[src/rtl/qu_mem_pkg.sv]
// Shared types and lane helpers for the memory-port initiator.
// Size encoding, pipeline entry layout, store steering and load extension.
package qu_mem_pkg;

    typedef enum logic [1:0] {
        SZ_BYTE = 2'b00,
        SZ_HALF = 2'b01,
        SZ_WORD = 2'b10,
        SZ_ILL  = 2'b11
    } size_e;

    typedef struct packed {
        logic       valid;
        logic       we;
        size_e      size;
        logic       uns;
        logic [1:0] off;
        logic       err;
    } pipe_ent_t;

    function automatic logic misaligned(input size_e sz,
                                        input logic [1:0] off);
        logic m;
        m = 1'b0;
        unique case (1'b1)
            (sz == SZ_HALF): m = off[0];
            (sz == SZ_WORD): m = (off != 2'b00);
            (sz == SZ_ILL):  m = 1'b1;
            default:         m = 1'b0;
        endcase
        return m;
    endfunction

    function automatic logic [3:0] lane_mask(input size_e sz,
                                             input logic [1:0] off);
        logic [3:0] m;
        m = 4'b0000;
        unique case (1'b1)
            (sz == SZ_BYTE): m = 4'b0001 << off;
            (sz == SZ_HALF): m = 4'b0011 << off;
            (sz == SZ_WORD): m = 4'b1111;
            default:         m = 4'b0000;
        endcase
        return m;
    endfunction

    function automatic logic [31:0] store_rep(input size_e sz,
                                              input logic [31:0] wd);
        logic [31:0] r;
        r = wd;
        unique case (1'b1)
            (sz == SZ_BYTE): r = {4{wd[7:0]}};
            (sz == SZ_HALF): r = {2{wd[15:0]}};
            default:         r = wd;
        endcase
        return r;
    endfunction

    function automatic logic [31:0] load_ext(input size_e sz,
                                             input logic uns,
                                             input logic [1:0] off,
                                             input logic [31:0] dout);
        logic [7:0]  b;
        logic [15:0] h;
        logic [31:0] r;
        b = dout[{off, 3'b000} +: 8];
        h = off[1] ? dout[31:16] : dout[15:0];
        r = dout;
        unique case (1'b1)
            (sz == SZ_BYTE): r = {{24{~uns & b[7]}}, b};
            (sz == SZ_HALF): r = {{16{~uns & h[15]}}, h};
            default:         r = dout;
        endcase
        return r;
    endfunction

endpackage

[src/rtl/qu_sync_fifo.sv]
// Small synchronous FIFO with async active-low reset.
// Head word is visible on dout while not empty.
module qu_sync_fifo #(
    parameter int WIDTH = 8,
    parameter int DEPTH = 4
) (
    input  logic                       clk,
    input  logic                       rst_n,
    input  logic                       push,
    input  logic [WIDTH-1:0]           din,
    input  logic                       pop,
    output logic [WIDTH-1:0]           dout,
    output logic                       empty,
    output logic [$clog2(DEPTH+1)-1:0] count
);

    localparam int AW = (DEPTH > 1) ? $clog2(DEPTH) : 1;
    localparam int CW = $clog2(DEPTH + 1);

    logic [WIDTH-1:0] mem [DEPTH];
    logic [AW-1:0]    wptr;
    logic [AW-1:0]    rptr;
    logic             full;
    logic             do_pop;

    assign empty  = (count == '0);
    assign full   = (count == CW'(DEPTH));
    assign do_pop = pop && !empty;
    assign dout   = mem[rptr];

    function automatic logic [AW-1:0] inc(input logic [AW-1:0] p);
        return (p == AW'(DEPTH - 1)) ? '0 : p + 1'b1;
    endfunction

    always_ff @(posedge clk or negedge rst_n) begin
        if (!rst_n) begin
            wptr  <= '0;
            rptr  <= '0;
            count <= '0;
            for (int i = 0; i < DEPTH; i++)
                mem[i] <= '0;
        end else begin
            if (push) begin
                mem[wptr] <= din;
                wptr      <= inc(wptr);
            end
            if (do_pop)
                rptr <= inc(rptr);
            if (push && !do_pop)
                count <= count + 1'b1;
            else if (!push && do_pop)
                count <= count - 1'b1;
        end
    end

    a_no_overflow: assert property (
        @(posedge clk) disable iff (!rst_n)
        !(push && full && !do_pop)
    );

endmodule

[src/rtl/mem_port_initiator.sv]
// Load/store initiator for one byte-write read-first BRAM port.
// Issues in the accept cycle; in-order responses with credit backpressure.
module mem_port_initiator
    import qu_mem_pkg::*;
#(
    parameter int ADDR_WIDTH = 12,
    parameter int RD_LATENCY = 2,
    parameter int RSP_DEPTH  = 4,
    parameter int TAG_WIDTH  = 4
) (
    input  logic                  clk,
    input  logic                  rst_n,
    input  logic                  req_valid,
    output logic                  req_ready,
    input  logic                  req_we,
    input  logic [ADDR_WIDTH-1:0] req_addr,
    input  logic [1:0]            req_size,
    input  logic                  req_unsigned,
    input  logic [31:0]           req_wdata,
    input  logic [TAG_WIDTH-1:0]  req_tag,
    output logic                  rsp_valid,
    input  logic                  rsp_ready,
    output logic [31:0]           rsp_rdata,
    output logic                  rsp_err,
    output logic [TAG_WIDTH-1:0]  rsp_tag,
    output logic                  ram_en,
    output logic [3:0]            ram_we,
    output logic [ADDR_WIDTH-3:0] ram_addr,
    output logic [31:0]           ram_din,
    output logic                  ram_regce,
    output logic                  ram_rst,
    input  logic [31:0]           ram_dout,
    input  logic                  ram_valid,
    output logic                  proto_err
);

    localparam int CW = $clog2(RSP_DEPTH + 1);
    localparam int FW = 33 + TAG_WIDTH;

    size_e      sz;
    logic [1:0] off;
    logic       mis;
    logic       acc;

    assign sz  = size_e'(req_size);
    assign off = req_addr[1:0];
    assign mis = misaligned(sz, off);
    assign acc = req_valid && req_ready;

    assign ram_addr  = req_addr[ADDR_WIDTH-1:2];
    assign ram_din   = store_rep(sz, req_wdata);
    assign ram_en    = acc && !mis;
    assign ram_we    = (acc && !mis && req_we) ? lane_mask(sz, off) : 4'b0000;
    assign ram_regce = 1'b1;
    assign ram_rst   = !rst_n;

    pipe_ent_t            pipe [RD_LATENCY];
    logic [TAG_WIDTH-1:0] ptag [RD_LATENCY];

    always_ff @(posedge clk or negedge rst_n) begin
        if (!rst_n) begin
            for (int i = 0; i < RD_LATENCY; i++) begin
                pipe[i] <= '0;
                ptag[i] <= '0;
            end
        end else begin
            pipe[0] <= '{valid: acc, we: req_we, size: sz,
                         uns: req_unsigned, off: off, err: mis};
            ptag[0] <= req_tag;
            for (int i = 1; i < RD_LATENCY; i++) begin
                pipe[i] <= pipe[i-1];
                ptag[i] <= ptag[i-1];
            end
        end
    end

    // Entry leaving the last stage lines up with ram_dout for its load.
    pipe_ent_t   ex;
    logic        ld_ok;
    logic [31:0] ex_data;
    logic        fifo_empty;
    logic [CW-1:0] fifo_cnt;
    logic [FW-1:0] fifo_dout;

    assign ex      = pipe[RD_LATENCY-1];
    assign ld_ok   = ex.valid && !ex.we && !ex.err;
    assign ex_data = ld_ok ? load_ext(ex.size, ex.uns, ex.off, ram_dout)
                           : 32'h0;

    qu_sync_fifo #(
        .WIDTH (FW),
        .DEPTH (RSP_DEPTH)
    ) u_rsp_fifo (
        .clk   (clk),
        .rst_n (rst_n),
        .push  (ex.valid),
        .din   ({ex.err, ptag[RD_LATENCY-1], ex_data}),
        .pop   (rsp_valid && rsp_ready),
        .dout  (fifo_dout),
        .empty (fifo_empty),
        .count (fifo_cnt)
    );

    logic [CW-1:0] pipe_cnt;
    logic [CW-1:0] used;

    always_comb begin
        pipe_cnt = '0;
        for (int i = 0; i < RD_LATENCY; i++)
            pipe_cnt = pipe_cnt + CW'(pipe[i].valid);
    end

    assign used      = pipe_cnt + fifo_cnt;
    assign req_ready = rst_n && (used < CW'(RSP_DEPTH));

    assign rsp_valid = !fifo_empty;
    assign {rsp_err, rsp_tag, rsp_rdata} = fifo_empty ? '0 : fifo_dout;

    always_ff @(posedge clk or negedge rst_n) begin
        if (!rst_n)
            proto_err <= 1'b0;
        else if (ld_ok && !ram_valid)
            proto_err <= 1'b1;
    end

endmodule

[config.mk]
export PLATFORM = ihp-sg13g2
export DESIGN_NAME = mem_port_initiator
export DESIGN_NICKNAME = d
export VERILOG_FILES = /design/src/rtl/qu_mem_pkg.sv /design/src/rtl/qu_sync_fifo.sv /design/src/rtl/mem_port_initiator.sv
export SDC_FILE = /design/constraint.sdc
export NUM_CORES = 1
export LEC_CHECK = 0
export CAP_MARGIN = 15
export CORE_UTILIZATION = 56
export CTS_CLUSTER_DIAMETER = 150
export CTS_CLUSTER_SIZE = 8
export DETAILED_ROUTE_END_ITERATION = 10
export DONT_BUFFER_PORTS = 1
export GPL_TIMING_DRIVEN = 0
export PLACE_DENSITY_LB_ADDON = 0.25
export REMOVE_ABC_BUFFERS = 1
export SLEW_MARGIN = 20
export SYNTH_ARGS = -nofsm -noshare
export SYNTH_HDL_FRONTEND = slang
export SYNTH_SLANG_ARGS = --single-unit
[constraint.sdc]
create_clock -name clk -period 1.14 [get_ports clk]
set_clock_uncertainty 0.15 [all_clocks]
set_input_delay 0 -clock clk [delete_from_list [all_inputs] [get_ports clk]]
set_output_delay 0 -clock clk [all_outputs]
set_load 0.01 [all_outputs]
[ihp-sg13g2_excerpts/config.mk]
# Some lines of ihp-sg13g2/config.mk
# A value set with ?= is a default, which the design's own settings replace.
export DONT_USE_CELLS += \
sg13g2_lgcp_1 \
sg13g2_sighold \
sg13g2_slgcp_1 \
sg13g2_dfrbp_2
export IO_PLACER_V ?= Metal2
export IO_PLACER_H ?= Metal3
export MIN_ROUTING_LAYER    ?= Metal2
export MAX_ROUTING_LAYER    ?= Metal5
[ihp-sg13g2_excerpts/tech.lef]
# Some lines of ihp-sg13g2/lef/sg13g2_tech.lef
LAYER Metal1
  TYPE ROUTING ;
  DIRECTION HORIZONTAL ;
  PITCH 0.42 ;
  WIDTH 0.16 ;
END Metal1
LAYER Metal2
  TYPE ROUTING ;
  DIRECTION VERTICAL ;
  PITCH 0.48 ;
  WIDTH 0.20 ;
END Metal2
LAYER Metal3
  TYPE ROUTING ;
  DIRECTION HORIZONTAL ;
  PITCH 0.42 ;
  WIDTH 0.20 ;
END Metal3
LAYER Metal4
  TYPE ROUTING ;
  DIRECTION VERTICAL ;
  PITCH 0.48 ;
  WIDTH 0.20 ;
END Metal4
LAYER Metal5
  TYPE ROUTING ;
  DIRECTION HORIZONTAL ;
  PITCH 0.42 ;
  WIDTH 0.20 ;
END Metal5
# Some lines of ihp-sg13g2/lef/sg13g2_stdcell.lef
SITE CoreSite
  CLASS CORE ;
  SIZE 0.48 BY 3.78 ;
END CoreSite
[ihp-sg13g2_excerpts/setRC.tcl]
# Some lines of ihp-sg13g2/setRC.tcl
# kohm/um and pF/um, for estimates until the routed wires are extracted.
set_layer_rc -layer Metal2 -resistance 2.53519E-03 -capacitance 1.69121E-04
set_layer_rc -layer Metal3 -resistance 1.54329E-03 -capacitance 1.82832E-04
set_layer_rc -layer Metal4 -resistance 6.31424E-04 -capacitance 1.66454E-04
set_layer_rc -layer Metal5 -resistance 6.84051E-04 -capacitance 8.57431E-05
set_wire_rc -signal -resistance 2.07259E-03 -capacitance 1.73072E-04
set_wire_rc -clock -resistance 2.48603E-03 -capacitance 1.44812E-04
[ihp-sg13g2_excerpts/cells.lib]
/* An excerpt, not the whole library; the values are those that the flow read. Cells: for some kinds
   of gate, the type with the most instances after synthesis of run 1. It also covers part of the
   worst setup path after synthesis of run 1. Some of that path's arcs have their delay table, with
   only the index points near the path's slews and loads. Where several tables fit an arc's edges,
   the slowest sets its delay; tables that set no delay on this path are left out. Everything else
   is left out. */
/* ihp-sg13g2/lib/sg13g2_stdcell_typ_1p20V_25C.lib */
library (sg13g2_stdcell_typ_1p20V_25C) {
  delay_model : table_lookup;
  capacitive_load_unit (1,pf);
  leakage_power_unit : "1pW";
  time_unit : "1ns";
  voltage_unit : "1V";
  input_threshold_pct_fall : 50;
  input_threshold_pct_rise : 50;
  nom_temperature : 25;
  nom_voltage : 1.2;
  output_threshold_pct_fall : 50;
  output_threshold_pct_rise : 50;
  slew_lower_threshold_pct_fall : 20;
  slew_lower_threshold_pct_rise : 20;
  slew_upper_threshold_pct_fall : 80;
  slew_upper_threshold_pct_rise : 80;
  operating_conditions (sg13g2_stdcell_typ_1p20V_25C) {
    process : 1;
    temperature : 25;
    voltage : 1.2;
  }
  lu_table_template (TIMING_DELAY_7x7ds1) {
    variable_1 : input_net_transition;
    variable_2 : total_output_net_capacitance;
  }
  cell (sg13g2_a221oi_1) {
    area : 14.5152;
    pin (Y) {
      direction : "output";
      function : "!((A1*A2)+(B1*B2)+C1)";
      max_capacitance : 0.3;
      timing () {
        related_pin : "A2";
        timing_sense : negative_unate;
        timing_type : combinational;
        when : "(A1 * B1 * !B2 * !C1)";
        cell_rise (TIMING_DELAY_7x7ds1) {
          index_1 ("0.0186, 0.0966");
          index_2 ("0.001, 0.0234, 0.039");
          values ( \
            "0.118621, 0.318279, 0.455509", \
            "0.148888, 0.349803, 0.48724" \
          );
        }
      }
    }
    pin (A1) {
      direction : "input";
      capacitance : 0.00296655;
      rise_capacitance : 0.00294125;
      fall_capacitance : 0.00299185;
    }
    pin (A2) {
      direction : "input";
      capacitance : 0.00300247;
      rise_capacitance : 0.00305076;
      fall_capacitance : 0.00295419;
    }
    pin (B1) {
      direction : "input";
      capacitance : 0.00292453;
      rise_capacitance : 0.00291621;
      fall_capacitance : 0.00293285;
    }
    pin (B2) {
      direction : "input";
      capacitance : 0.00302059;
      rise_capacitance : 0.00308525;
      fall_capacitance : 0.00295594;
    }
    pin (C1) {
      direction : "input";
      capacitance : 0.0028559;
      rise_capacitance : 0.00293337;
      fall_capacitance : 0.00277843;
    }
  }
  cell (sg13g2_a22oi_1) {
    area : 10.8486;
    cell_leakage_power : 138.865;
    pin (Y) {
      direction : "output";
      function : "!((A1*A2)+(B1*B2))";
      max_capacitance : 0.3;
    }
    pin (A1) {
      direction : "input";
      capacitance : 0.00310361;
      rise_capacitance : 0.00308057;
      fall_capacitance : 0.00312665;
    }
    pin (A2) {
      direction : "input";
      capacitance : 0.00309569;
      rise_capacitance : 0.00314706;
      fall_capacitance : 0.00304433;
    }
    pin (B1) {
      direction : "input";
      capacitance : 0.00303787;
      rise_capacitance : 0.00317505;
      fall_capacitance : 0.0029007;
    }
    pin (B2) {
      direction : "input";
      capacitance : 0.00301539;
      rise_capacitance : 0.00307879;
      fall_capacitance : 0.002952;
    }
  }
  cell (sg13g2_buf_1) {
    area : 7.2576;
    cell_leakage_power : 110.317;
    pin (X) {
      direction : "output";
      function : "A";
      max_capacitance : 0.3;
    }
    pin (A) {
      direction : "input";
      capacitance : 0.00226339;
      rise_capacitance : 0.00229273;
      fall_capacitance : 0.00223405;
    }
  }
  cell (sg13g2_buf_16) {
    area : 45.36;
    pin (X) {
      direction : "output";
      function : "A";
      max_capacitance : 4.8;
      timing () {
        related_pin : "A";
        timing_sense : positive_unate;
        timing_type : combinational;
        cell_fall (TIMING_DELAY_7x7ds1) {
          index_1 ("0.0186, 0.0966");
          index_2 ("0.001, 0.3744");
          values ( \
            "0.0631229, 0.12956", \
            "0.100157, 0.167888" \
          );
        }
      }
    }
    pin (A) {
      direction : "input";
      capacitance : 0.0170499;
      rise_capacitance : 0.0173358;
      fall_capacitance : 0.016764;
    }
  }
  cell (sg13g2_buf_8) {
    area : 23.5872;
    pin (X) {
      direction : "output";
      function : "A";
      max_capacitance : 2.4;
      timing () {
        related_pin : "A";
        timing_sense : positive_unate;
        timing_type : combinational;
        cell_fall (TIMING_DELAY_7x7ds1) {
          index_1 ("0.0186, 0.0966");
          index_2 ("0.001, 0.1872");
          values ( \
            "0.0630408, 0.128584", \
            "0.100198, 0.166951" \
          );
        }
      }
    }
    pin (A) {
      direction : "input";
      capacitance : 0.00856578;
      rise_capacitance : 0.00870885;
      fall_capacitance : 0.00842272;
    }
  }
  cell (sg13g2_dfrbpq_1) {
    area : 48.9888;
    cell_leakage_power : 510.516;
    pin (Q) {
      direction : "output";
      function : "IQ";
      max_capacitance : 0.3;
      timing () {
        related_pin : "CLK";
        timing_sense : non_unate;
        timing_type : rising_edge;
        cell_fall (TIMING_DELAY_7x7ds1) {
          index_1 ("0.0186, 0.0966");
          index_2 ("0.0234, 0.039");
          values ( \
            "0.209118, 0.243731", \
            "0.246853, 0.281603" \
          );
        }
      }
    }
    pin (CLK) {
      direction : "input";
      capacitance : 0.00276968;
      rise_capacitance : 0.00296935;
      fall_capacitance : 0.00253673;
    }
    pin (D) {
      direction : "input";
      capacitance : 0.00141962;
      rise_capacitance : 0.00140953;
      fall_capacitance : 0.00142972;
    }
    pin (RESET_B) {
      direction : "input";
      capacitance : 0.00508666;
      rise_capacitance : 0.00509659;
      fall_capacitance : 0.00507838;
    }
    ff (IQ,IQN) {
      clear : "RESET_B'";
      clocked_on : "CLK";
      next_state : "D";
    }
  }
  cell (sg13g2_nand2_1) {
    area : 7.2576;
    cell_leakage_power : 81.2456;
    pin (Y) {
      direction : "output";
      function : "!(A*B)";
      max_capacitance : 0.3;
    }
    pin (A) {
      direction : "input";
      capacitance : 0.00288593;
      rise_capacitance : 0.00292764;
      fall_capacitance : 0.00284422;
    }
    pin (B) {
      direction : "input";
      capacitance : 0.00297812;
      rise_capacitance : 0.00309603;
      fall_capacitance : 0.0028602;
    }
  }
  cell (sg13g2_nor2b_2) {
    area : 12.7008;
    pin (Y) {
      direction : "output";
      function : "!(A+!B_N)";
      max_capacitance : 0.6;
      timing () {
        related_pin : "B_N";
        timing_sense : positive_unate;
        timing_type : combinational;
        cell_fall (TIMING_DELAY_7x7ds1) {
          index_1 ("0.0186, 0.0966");
          index_2 ("0.001, 0.0468");
          values ( \
            "0.0700496, 0.129777", \
            "0.10684, 0.167617" \
          );
        }
      }
    }
    pin (A) {
      direction : "input";
      capacitance : 0.00567165;
      rise_capacitance : 0.00582798;
      fall_capacitance : 0.00551533;
    }
    pin (B_N) {
      direction : "input";
      capacitance : 0.00268047;
      rise_capacitance : 0.00272502;
      fall_capacitance : 0.00263592;
    }
  }
  cell (sg13g2_o21ai_1) {
    area : 9.072;
    cell_leakage_power : 126.64;
    pin (Y) {
      direction : "output";
      function : "!((A1+A2)*B1)";
      max_capacitance : 0.3;
      timing () {
        related_pin : "A1";
        timing_sense : negative_unate;
        timing_type : combinational;
        cell_fall (TIMING_DELAY_7x7ds1) {
          index_1 ("0.174, 0.3294, 0.6408");
          index_2 ("0.001, 0.0234");
          values ( \
            "0.089886, 0.206298", \
            "0.11147, 0.254549", \
            "0.137592, 0.328458" \
          );
        }
      }
    }
    pin (A1) {
      direction : "input";
      capacitance : 0.00337155;
      rise_capacitance : 0.00346418;
      fall_capacitance : 0.00327892;
    }
    pin (A2) {
      direction : "input";
      capacitance : 0.0033406;
      rise_capacitance : 0.00352754;
      fall_capacitance : 0.00315366;
    }
    pin (B1) {
      direction : "input";
      capacitance : 0.00320963;
      rise_capacitance : 0.00329962;
      fall_capacitance : 0.00311964;
    }
  }
}
The excerpt's cells in the synthesized netlist of run 1
Instances and area: dfrbpq_1 (number 180, total area 8818.0 µm²); nand2_1 (number 144, total area 1045.1 µm²); o21ai_1 (number 81, total area 734.8 µm²); a22oi_1 (number 65, total area 705.2 µm²); buf_1 (number 65, total area 471.7 µm²); a221oi_1 (number 15, total area 217.7 µm²); buf_8 (number 4, total area 94.3 µm²); nor2b_2 (number 4, total area 50.8 µm²); buf_16 (number 1, total area 45.4 µm²); types not in the excerpt (25) (number 297, total area 4240.3 µm²); all cells (number 856, total area 16423.3 µm²).

Slew, load and delay along the worst setup path after synthesis of run 1
OpenSTA, ideal clock, no wires.

Path type: reg2reg. Clock arrival at the launching flip-flop: 0.0000 ns.

Arc by arc: dfrbpq_1 (pins CLK to Q, edges rise to fall, slew at the input 0.0000 ns, load capacitance 0.0268 pF, arc delay 0.2076 ns); buf_16 (pins A to X, edges fall to fall, slew at the input 0.0887 ns, load capacitance 0.0290 pF, arc delay 0.1015 ns); nor2b_2 (pins B_N to Y, edges fall to fall, slew at the input 0.0238 ns, load capacitance 0.0084 pF, arc delay 0.0822 ns); buf_8 (pins A to X, edges fall to fall, slew at the input 0.0310 ns, load capacitance 0.0278 pF, arc delay 0.0784 ns); nor2b_2 (pins B_N to Y, edges fall to fall, slew at the input 0.0263 ns, load capacitance 0.0084 pF, arc delay 0.0834 ns); buf_8 (pins A to X, edges fall to fall, slew at the input 0.0311 ns, load capacitance 0.0207 pF, arc delay 0.0759 ns); a221oi_1 (pins A2 to Y, edges fall to rise, slew at the input 0.0238 ns, load capacitance 0.0139 pF, arc delay 0.2358 ns); o21ai_1 (pins A1 to Y, edges rise to fall, slew at the input 0.2404 ns, load capacitance 0.0014 pF, arc delay 0.1016 ns).

Arrival time: 0.9664 ns. Data required time: 0.8595 ns. Slack: -0.1069 ns.

==> results.json, run 1 <==
{
  "ys_warn_count": 1,
  "grt_max_degree": 183,
  "drv_fanout": 1,
  "ys_types": 34,
  "place_congestion": 0.659,
  "antenna_found_initial": 0,
  "critPathLaunchType": "flop",
  "slowest_stage": "dfrbpq_2",
  "cp_top_family": "buffers and inverters",
  "die-width_um": 206,
  "cp_data_arrival_time_ns": 1.68,
  "synthCells": 856,
  "finalSetupTns_ns": -57.91,
  "drv_cap": 0,
  "fin_crit_ns": 1.58,
  "diodes": 0,
  "setup_violations": 188,
  "grt_first_pass_wirelength_um": 72200,
  "crit_path_end_kind": "flop",
  "cellLeakagePower_uw": 0.621,
  "ant_nets": 0,
  "synth_comb_area_leader": "simple AND/OR/NAND/NOR gates",
  "drt_iter0_drc": 951,
  "max_freq_ghz": 0.633,
  "core_area_um2": 28400,
  "status": "finished, violations left",
  "cts_buffers": 49,
  "drive_gt1_share_pct": 31.5,
  "drt-metal2-wl_um": 25900,
  "die-area_um2": 42500,
  "max_slew.worst_pin.slew_ns": 0.486,
  "drt-total-wl_um": 54100,
  "rr_worst_depth": 12,
  "grt.total_usage_pct": 15.6,
  "min_period_over_period_pct": 139,
  "nets": 1194,
  "overflow": 0,
  "cts-root-buf": "buf_8",
  "timing.final.ws_setup_ns": -0.439,
  "max-clock-path-buffers": 3,
  "nFillCells": 755,
  "route.detailed.drc": 0,
  "synth.area.mux_share_pct": 13.0,
  "ir_drop_uv": 11500,
  "worstPathMaxFanout": 8,
  "yosysSeqAreaShare_pct": 53.7,
  "vias_per_cell": 7.96,
  "synth_ff_type": "dfrbpq_1",
  "hpwlAfterDp_um": 26700,
  "htreeDepth": 5,
  "areaGrowthSynthToFinish_pct": 43.5,
  "io_pins": 178,
  "hold_class": "in -> async",
  "slew_violations": 0,
  "rows": 44,
  "synth_area_um2": 16400,
  "grt_pass1_vias": 8415,
  "synth_xor_xnor_area_share_pct": 0.619,
  "worstPathRequired_ns": 1.25,
  "drt-wirelength-per-cell_um": 48.5,
  "clkTransAtPathRegs_ns": 0.03,
  "clock_sinks": 180,
  "crit_buf_inv": 8,
  "die_height_um": 206,
  "io_buffers": 0,
  "hold_viol_final": 182,
  "vias": 8880,
  "initial_core_util_pct": 57.8,
  "crit_chain": "buf_8 > buf_2 > nand3_1 > buf_2 > buf_8 > buf_16 > nor2_2 > buf_8 > buf_16 > nand2b_2 > buf_8 > nand2_2",
  "synth-seq-cells": 180,
  "crit_path_max_incr_delay_ns": 0.19,
  "post-place-ws_ns": -1.41,
  "crit_top_cell": "buf_8",
  "powerDensity_nw_per_um2": 1130,
  "layout_common_cells": "dfrbpq_1 (171), dlygate4sd3_1 (98), buf_8 (85), o21ai_1 (81), nand2_1 (75)",
  "synthSimpleGateAreaFrac_pct": 14.1,
  "hold-worst-slack_ns": -0.407,
  "synth-compound-area-share_pct": 12.0,
  "final_common_cell": "dfrbpq_1",
  "violations": "negative hold slack, max-fanout violations, negative setup slack",
  "first_pass_iters": 5,
  "synth.avg_cell_area_um2": 19.2,
  "rsz0062_at_grt": "yes",
  "cts_tree": "built",
  "crit_type": "reg -> reg",
  "maxSlewHeadroom_pct": 80.6,
  "wl_metal4_um": 6730,
  "crit_cells": 12,
  "route.metal3.wl_um": 21400,
  "cts_hold_buf": 98,
  "n_tap_cell": 0,
  "clk_latency_ns": 0.38
}
[power breakdown]
part	internal, uW	switching [uW]
Sequential	11000	857
Clock	4200	2240
Combinational	4990	3200
[state kept, by name (all words and copies together), names as in the netlist]
signal            cells
u_rsp_fifo.count      3
u_rsp_fifo.wptr       2
ptag                  8
u_rsp_fifo.rptr       2
u_rsp_fifo.mem      148
pipe                  8
ex                    8
proto_err             1
[timing repair]
item,CTS,global route
endpoints found under the hold margin,372,181
endpoints found under the setup margin,197,198
setup buffers,115,53
gates resized for setup,407,114
pin swaps,70,65
[worst reg2reg max path: stages, from the launching register on]
cell and delay, ns:
dfrbpq_2 0.19, buf_8 0.08, buf_2 0.07, nand3_1 0.12, buf_2 0.13, buf_8 0.09
buf_16 0.07, nor2_2 0.10, buf_8 0.11, buf_16 0.07, nand2b_2 0.10, buf_8 0.13
nand2_2 0.04
[synth_stat cells, types with 3 or more instances]
cell type	instances	area, um^2
nor2b_1	20	181
nor2_2	5	54.4
nand2b_1	7	63.5
nor2_1	19	138
and2_1	57	517
buf_1	65	472
o21ai_1	81	735
buf_8	4	94.3
a221oi_1	15	218
inv_1	9	49.0
or2_1	8	72.6
buf_4	13	189
buf_2	26	236
nor4_1	3	32.7
nor2b_2	4	50.8
a21oi_1	21	191
a22oi_1	65	705
a21o_1	8	102
mux4_1	37	1410
nand3_1	4	36.3
xnor2_1	5	72.6
nand2_1	144	1050
mux2_1	40	726
nor3_1	5	45.4
dfrbpq_1	180	8820
[worst paths after layout]
check	startpoint	to	slack [ns]
setup / recovery	ex[7]$_DFF_PN0_	u_rsp_fifo.mem[31]$_DFFE_PN0P_	-0.44
hold / removal	rst_n	pipe[8]$_DFF_PN0_	-0.41
setup reg to reg	ex[7]$_DFF_PN0_	u_rsp_fifo.mem[31]$_DFFE_PN0P_	-0.44
hold reg to reg	pipe[9]$_DFF_PN0_	ex[1]$_DFF_PN0_	0.04
max in group asynchronous	rst_n	u_rsp_fifo.wptr[0]$_DFFE_PN0P_	1.06
min in group clk	rst_n	pipe[15]$_DFF_PN0_	-0.08
[cell type report]
cell class / instances / area, um^2 / area share [%]
inverters: 9 / 50.8 / 0.216
clock buffers: 49 / 1500 / 6.38
repair buffers: 307 / 6180 / 26.2
multi-input cells: 557 / 6930 / 29.4
clock inverters: 12 / 65.3 / 0.277
flip-flops and latches: 180 / 8830 / 37.5
tie cells: 1 / 7.26 / 0.0308
[per-stage QoR]
stage	total power, uW	instances	utilization (%)	cell area, um^2	hold slack (ns)
global placement	15900	747	54.1	15400	-0.150
finish	26500	1115	82.9	23600	-0.407
global route	27200	1115	82.9	23600	-0.376
CTS	25100	1088	79.6	22600	-0.346
detailed placement	16500	830	56.3	16000	-0.150
floorplan	15400	747	-	15400	-0.150
[layer usage]
metal   GRT usage, %  vias up  part of all wire [%]
Metal5             0        -                  0.25
Metal4          2.61       32                    12
Metal3          22.0      770                    39
Metal2          40.1     4403                    48
Metal1             -     3675                     -
[cell families (layout without fill, tap and decap cells)]
family                    Yosys count  count (layout)
AOI/OAI and AO/OA                 191             191
xor gates and xnor gates            7               7
buffers and inverters             118             377
DFF                               180             180
muxes                              77              77
other                               1               1
and+or+nand+nor                   282             282
(Power assumes the default switching activity.)
==> inputs of run 2 (changes only) <==
- SETUP_SLACK_MARGIN: default -> 0.02
==> run 2 against run 1 <==
Effect of this change:
- the run still ends with negative hold slack, max-fanout violations, negative setup slack unresolved
- clock power barely moved
- via count rose by 1.4%
- combinational power rose by 1%
- flip-flop and latch count did not move
- critical path depth rose by 1
- sequential power barely moved
- count of clock-buffer cells in the layout did not move
- non-clock buffer count rose by 22
- worst setup slack got worse by 0.025 ns
- sequential share of layout area fell by 0.57 points
- utilization rose by 1.3 points
- global-route usage fell by 0.38 points
- critical path type unchanged
- critical endpoint is now u_rsp_fifo.mem[29]$_DFFE_PN0P_
- largest cell class unchanged
- largest power group unchanged
- highest routed layer unchanged
==> results.json, run 2 (synthesized netlist as in run 1, its figures left out) <==
{
  "post-place-cells": 830,
  "setup_violations": 194,
  "min_period_over_period_pct": 141,
  "crit_top_cell": "buf_8",
  "clock_sinks": 180,
  "rr_worst_depth": 13,
  "io_buffers": 0,
  "cp_data_arrival_time_ns": 1.74,
  "io_pins": 178,
  "grt_use_metal2_pct": 39.1,
  "largest_reg_flops": 148,
  "p_switching_uw": 6250,
  "overflow": 0,
  "r2r-end": "u_rsp_fifo.mem[29]$_DFFE_PN0P_",
  "die_height_um": 206,
  "worstPathMaxFanout": 8,
  "slew_violations": 0,
  "status": "finished, violations left",
  "regToRegStartpoint": "ex[7]$_DFF_PN0_",
  "vias_per_cell": 7.92,
  "critPathLaunchType": "flop",
  "grt.metal3_usage_pct": 22.0,
  "hold-worst-slack_ns": -0.421,
  "cts_hold_buf": 98,
  "hold_viol_final": 182,
  "nFillCells": 725,
  "seq_area_um2": 8840,
  "place_area_um2": 16000,
  "rows": 44,
  "rsz0062_at_grt": "yes",
  "crit_path_max_incr_delay_ns": 0.19,
  "violations": "negative hold slack, max-fanout violations, negative setup slack",
  "fin_util_pct": 84.2,
  "worstPathRequired_ns": 1.27,
  "busiest_layer": "Metal2",
  "htreeDepth": 5,
  "crit_path_end_kind": "flop",
  "cellLeakagePower_uw": 0.606,
  "antenna_found_initial": 0,
  "route.detailed.drc": 0,
  "powerDensity_nw_per_um2": 1110,
  "timing.final.ws_setup_ns": -0.464,
  "fin_crit_ns": 1.60,
  "max_slew.worst_pin.slew_ns": 0.471,
  "drv_cap": 0,
  "drv_fanout": 1,
  "multi_input_comb_area_um2": 6940,
  "ir_drop_uv": 27700,
  "grt_pass1_vias": 8475,
  "drt-wirelength-per-cell_um": 47.6,
  "die-width_um": 206,
  "grt_first_pass_wirelength_um": 71200,
  "max-clock-path-buffers": 3,
  "core_area_um2": 28400,
  "diodes": 0,
  "grt.total_usage_pct": 15.2,
  "final_common_cell": "dfrbpq_1",
  "layout_common_cells": "dfrbpq_1 (170), dlygate4sd3_1 (98), buf_8 (88), o21ai_1 (81)",
  "ant_nets": 0,
  "hpwlAfterDp_um": 26700,
  "crit_type": "reg -> reg",
  "nets": 1216,
  "die-area_um2": 42500,
  "maxSlewHeadroom_pct": 81.2,
  "first_pass_iters": 5,
  "crit_buf_inv": 9,
  "vias": 9001,
  "clockPowerShare_pct": 24.2,
  "max_freq_ghz": 0.623,
  "initial_core_util_pct": 57.8,
  "n_tap_cell": 0,
  "cts_buffers": 49,
  "drive_gt1_share_pct": 32.1,
  "grt_max_degree": 183,
  "internal-power_uw": 20300,
  "crit_chain": "buf_8 > buf_2 > nand3_1 > buf_2 > buf_8 > buf_16 > nor2_2 > buf_8 > buf_16 > nand2b_2 > buf_8 > buf_1 > nand2_2",
  "cts_tree": "built",
  "cts-root-buf": "buf_8",
  "grt.metal4_usage_pct": 1.77,
  "slowest_stage": "dfrbpq_2",
  "drt_iter0_drc": 1095,
  "netSwitchingFraction_pct": 23.5,
  "finalNonFillerCells": 1137,
  "place_congestion": 0.659,
  "drt-total-wl_um": 54100,
  "areaGrowthSynthToFinish_pct": 45.7,
  "fin_area_um2": 23900,
  "r2r_setup_slack_ns": -0.46,
  "largest_register": "u_rsp_fifo.mem",
  "seqPwrFrac_pct": 44.7,
  "clk_latency_ns": 0.39,
  "cp_top_family": "buffers and inverters",
  "clkTransAtPathRegs_ns": 0.04,
  "p_comb_share_pct": 31.1,
  "hold_class": "in -> async"
}
run 2: cell types whose count changed in the layout (fill, tap and decap cells not counted), sizes merged:
cell,before,now
buf,258,280
run 2: worst register-to-register path, stage delays in order, from the launching register on:
cell      delay [ns]
dfrbpq_2        0.19
buf_8           0.08
buf_2           0.07
nand3_1         0.09
buf_2           0.14
buf_8           0.10
buf_16          0.08
nor2_2          0.08
buf_8           0.10
buf_16          0.07
nand2b_2        0.09
buf_8           0.12
buf_1           0.08
nand2_2         0.04
run 2: repair_timing:
item	4_1_cts	5_1_grt
setup buffers	115	66
endpoints found under the hold margin	372	164
gates resized for setup	410	140
pin swaps	70	65
endpoints found under the setup margin	197	203
run 2: final cells by class:
type	count	share of cell area, %
clock buffer	49	6.28
inverter	9	0.212
tie	1	0.0303
multi-input combinational	557	29.0
timing repair buffer	329	27.3
sequential	180	36.9
clock inverter	12	0.273
run 2: through the flow:
step	TNS (ns)	power (uW)	setup slack [ns]
after floorplan	-131.66	15400	-1.21
after global placement	-321.23	15900	-3.17
after detailed placement	-153.07	16500	-1.41
after CTS	-41.46	25100	-0.345
after global routing	-78.14	27300	-0.560
final	-62.77	26600	-0.464
run 2: power groups by stage:
stage               Clock (uW)  Combinational, uW  Sequential, uW
CTS                       6250               7120           11700
finish                    6430               8270           11900
floorplan                    0               3490           11900
detailed placement           0               4760           11700
global route              6690               8590           12000
global placement             0               3860           12000
run 2: how the worst max path moves through the flow:
stage,startpoint,end,slack [ns],cells after the start
final,ex[7]$_DFF_PN0_,u_rsp_fifo.mem[29]$_DFFE_PN0P_,-0.46,13
after global routing,ex[7]$_DFF_PN0_,ram_we[1],-0.56,6
after CTS,ex[7]$_DFF_PN0_,ram_we[3],-0.34,7
after detailed placement,ex[7]$_DFF_PN0_,u_rsp_fifo.mem[65]$_DFFE_PN0P_,-1.41,12
after global placement,ex[7]$_DFF_PN0_,u_rsp_fifo.mem[22]$_DFFE_PN0P_,-3.17,4
after floorplan,ex[7]$_DFF_PN0_,u_rsp_fifo.mem[16]$_DFFE_PN0P_,-1.21,4
run 2: per-layer routing:
layer	routed length (um)	share of wire, %
Metal2	25600	47
Metal3	21700	40
Metal4	6700	12
Metal5	74	0.14
==> inputs of run 3 (changes only) <==
- CORE_ASPECT_RATIO: default -> 0.7
==> run 3 against run 2 <==
Effect of this change:
- the flow still finishes with violations (negative hold slack, max-fanout violations, negative setup slack)
- total power down 3.3%
- cell count down 2.1%
- combinational power decreased by 9.8%
- utilization down 4.2 points
- maximum frequency down 2.1%
- critical endpoint is now u_rsp_fifo.mem[97]$_DFFE_PN0P_
- largest power group unchanged
- highest routed layer unchanged
==> results.json, run 3 (synthesized netlist as in run 1, its figures left out) <==
{
  "status": "finished, violations left",
  "violations": "negative hold slack, max-fanout violations, negative setup slack",
  "die_height_um": 178,
  "cp_data_arrival_time_ns": 1.75,
  "place_congestion": 0.635,
  "worstPathRequired_ns": 1.25,
  "p_comb_share_pct": 29.0,
  "rows": 37,
  "overflow": 0,
  "drt-total-wl_um": 53700,
  "r2r-end": "u_rsp_fifo.mem[97]$_DFFE_PN0P_",
  "die-area_um2": 42700,
  "finalSetupTns_ns": -63.85,
  "internal-power_uw": 19700,
  "crit_path_end_kind": "flop",
  "drive_gt1_share_pct": 27.7,
  "largest_reg_flops": 148,
  "grt_first_pass_wirelength_um": 69700,
  "cts_tree": "built",
  "drt-wirelength-per-cell_um": 48.3,
  "max-clock-path-buffers": 3,
  "cts-root-buf": "buf_8",
  "max_slew.worst_pin.slew_ns": 0.536,
  "antenna_found_initial": 1,
  "ant_nets": 0,
  "htreeDepth": 5,
  "p_switching_uw": 6030,
  "nFillCells": 862,
  "core_area_um2": 28500,
  "grt_max_degree": 183,
  "clockPowerShare_pct": 25.0,
  "min_period_over_period_pct": 144,
  "n_tap_cell": 0,
  "fin_area_um2": 22800,
  "layout_common_cells": "dfrbpq_1 (172), nand2_1 (101), dlygate4sd3_1 (100), buf_8 (85), o21ai_1 (81)",
  "largest_register": "u_rsp_fifo.mem",
  "drv_cap": 0,
  "hpwlAfterDp_um": 27100,
  "hold_viol_final": 180,
  "cellLeakagePower_uw": 0.644,
  "areaGrowthSynthToFinish_pct": 38.9,
  "clock_sinks": 180,
  "rsz0062_at_grt": "yes",
  "hold_class": "in -> async",
  "fin_crit_ns": 1.64,
  "crit_type": "reg -> reg",
  "critPathLaunchType": "flop",
  "initial_core_util_pct": 57.6,
  "vias_per_cell": 8.04,
  "first_pass_iters": 5,
  "grt_pass1_vias": 8274,
  "regToRegStartpoint": "ex[7]$_DFF_PN0_",
  "maxSlewHeadroom_pct": 78.6,
  "ir_drop_uv": 13100,
  "io_buffers": 0,
  "clkTransAtPathRegs_ns": 0.03,
  "netSwitchingFraction_pct": 23.5,
  "setup_violations": 197,
  "diodes": 0,
  "powerDensity_nw_per_um2": 1130,
  "drt_iter0_drc": 1069,
  "grt.total_usage_pct": 14.8,
  "slew_violations": 0,
  "max_freq_ghz": 0.610,
  "cts_buffers": 49,
  "place_area_um2": 16000,
  "vias": 8954,
  "die-width_um": 240,
  "nets": 1192,
  "r2r_setup_slack_ns": -0.50,
  "clk_latency_ns": 0.38,
  "timing.final.ws_setup_ns": -0.499,
  "worstPathMaxFanout": 7,
  "io_pins": 178,
  "final_common_cell": "dfrbpq_1",
  "rr_worst_depth": 13,
  "hold-worst-slack_ns": -0.401,
  "drv_fanout": 1,
  "route.detailed.drc": 0,
  "post-place-ws_ns": -1.42,
  "seqPwrFrac_pct": 46.0
}
## run 3: cell type report
type                            instances  area, um^2  area share [%]
Clock buffer                           49        1500            6.59
Sequential cell                       180        8830            38.7
Multi-Input combinational cell        557        6840            30.0
Tie cell                                1        7.26          0.0318
Clock inverter                         12        65.3           0.286
Inverter                                9        50.8           0.223
Timing Repair Buffer                  305        5520            24.2
## run 3: power groups by stage
stage	sequential (uW)	clock, uW	combinational [uW]
after CTS	11700	6270	6700
final	11800	6430	7460
after floorplan	11900	0	3490
after detailed placement	11700	0	4740
after global placement	12100	0	3850
after global routing	11900	6650	7760
## run 3: per-layer routing
metal | routed length [um] | global-route usage [%] | share of wire, %
Metal2 | 24800 | 38.2 | 46
Metal3 | 21900 | 21.3 | 41
Metal4 | 6680 | 1.67 | 12
Metal5 | 392 | 0.226 | 0.73
## run 3: worst max-delay path by stage
stage / from / end / slack [ns] / depth (start not counted)
2_1_floorplan: ex[7]$_DFF_PN0_ / u_rsp_fifo.mem[16]$_DFFE_PN0P_ / -1.21 / 4
3_3_place_gp: ex[7]$_DFF_PN0_ / u_rsp_fifo.mem[18]$_DFFE_PN0P_ / -2.98 / 4
3_5_place_dp: ex[7]$_DFF_PN0_ / u_rsp_fifo.mem[55]$_DFFE_PN0P_ / -1.42 / 11
4_1_cts: ex[7]$_DFF_PN0_ / u_rsp_fifo.mem[142]$_DFFE_PN0P_ / -0.41 / 11
5_1_grt: ex[7]$_DFF_PN0_ / u_rsp_fifo.mem[99]$_DFFE_PN0P_ / -0.54 / 13
6_report: ex[7]$_DFF_PN0_ / u_rsp_fifo.mem[97]$_DFFE_PN0P_ / -0.50 / 13
## run 3: stage by stage
step | utilization, % | total power [uW] | cells
2_1_floorplan | - | 15400 | 747
3_3_place_gp | 53.9 | 15900 | 747
3_5_place_dp | 55.9 | 16500 | 826
4_1_cts | 77.0 | 24700 | 1076
5_1_grt | 80.0 | 26300 | 1113
6_report | 80.0 | 25700 | 1113
## run 3: worst max-delay path, cell delays in order, from the launching register on
cell      delay (ns)
dfrbpq_2        0.19
buf_8           0.07
buf_1           0.09
buf_8           0.09
nand2_2         0.04
or2_1           0.14
buf_8           0.11
buf_16          0.08
nor2_2          0.08
buf_8           0.10
buf_16          0.07
buf_4           0.12
a22oi_1         0.11
nand2_2         0.06
## run 3: timing repair
action                                  in CTS  in global routing
resized for setup                          345                 95
endpoints found under the hold margin      373                181
hold buffers                               100                  1
endpoints found under the setup margin     197                203
setup buffers                              103                 50
pin swaps                                   69                 66
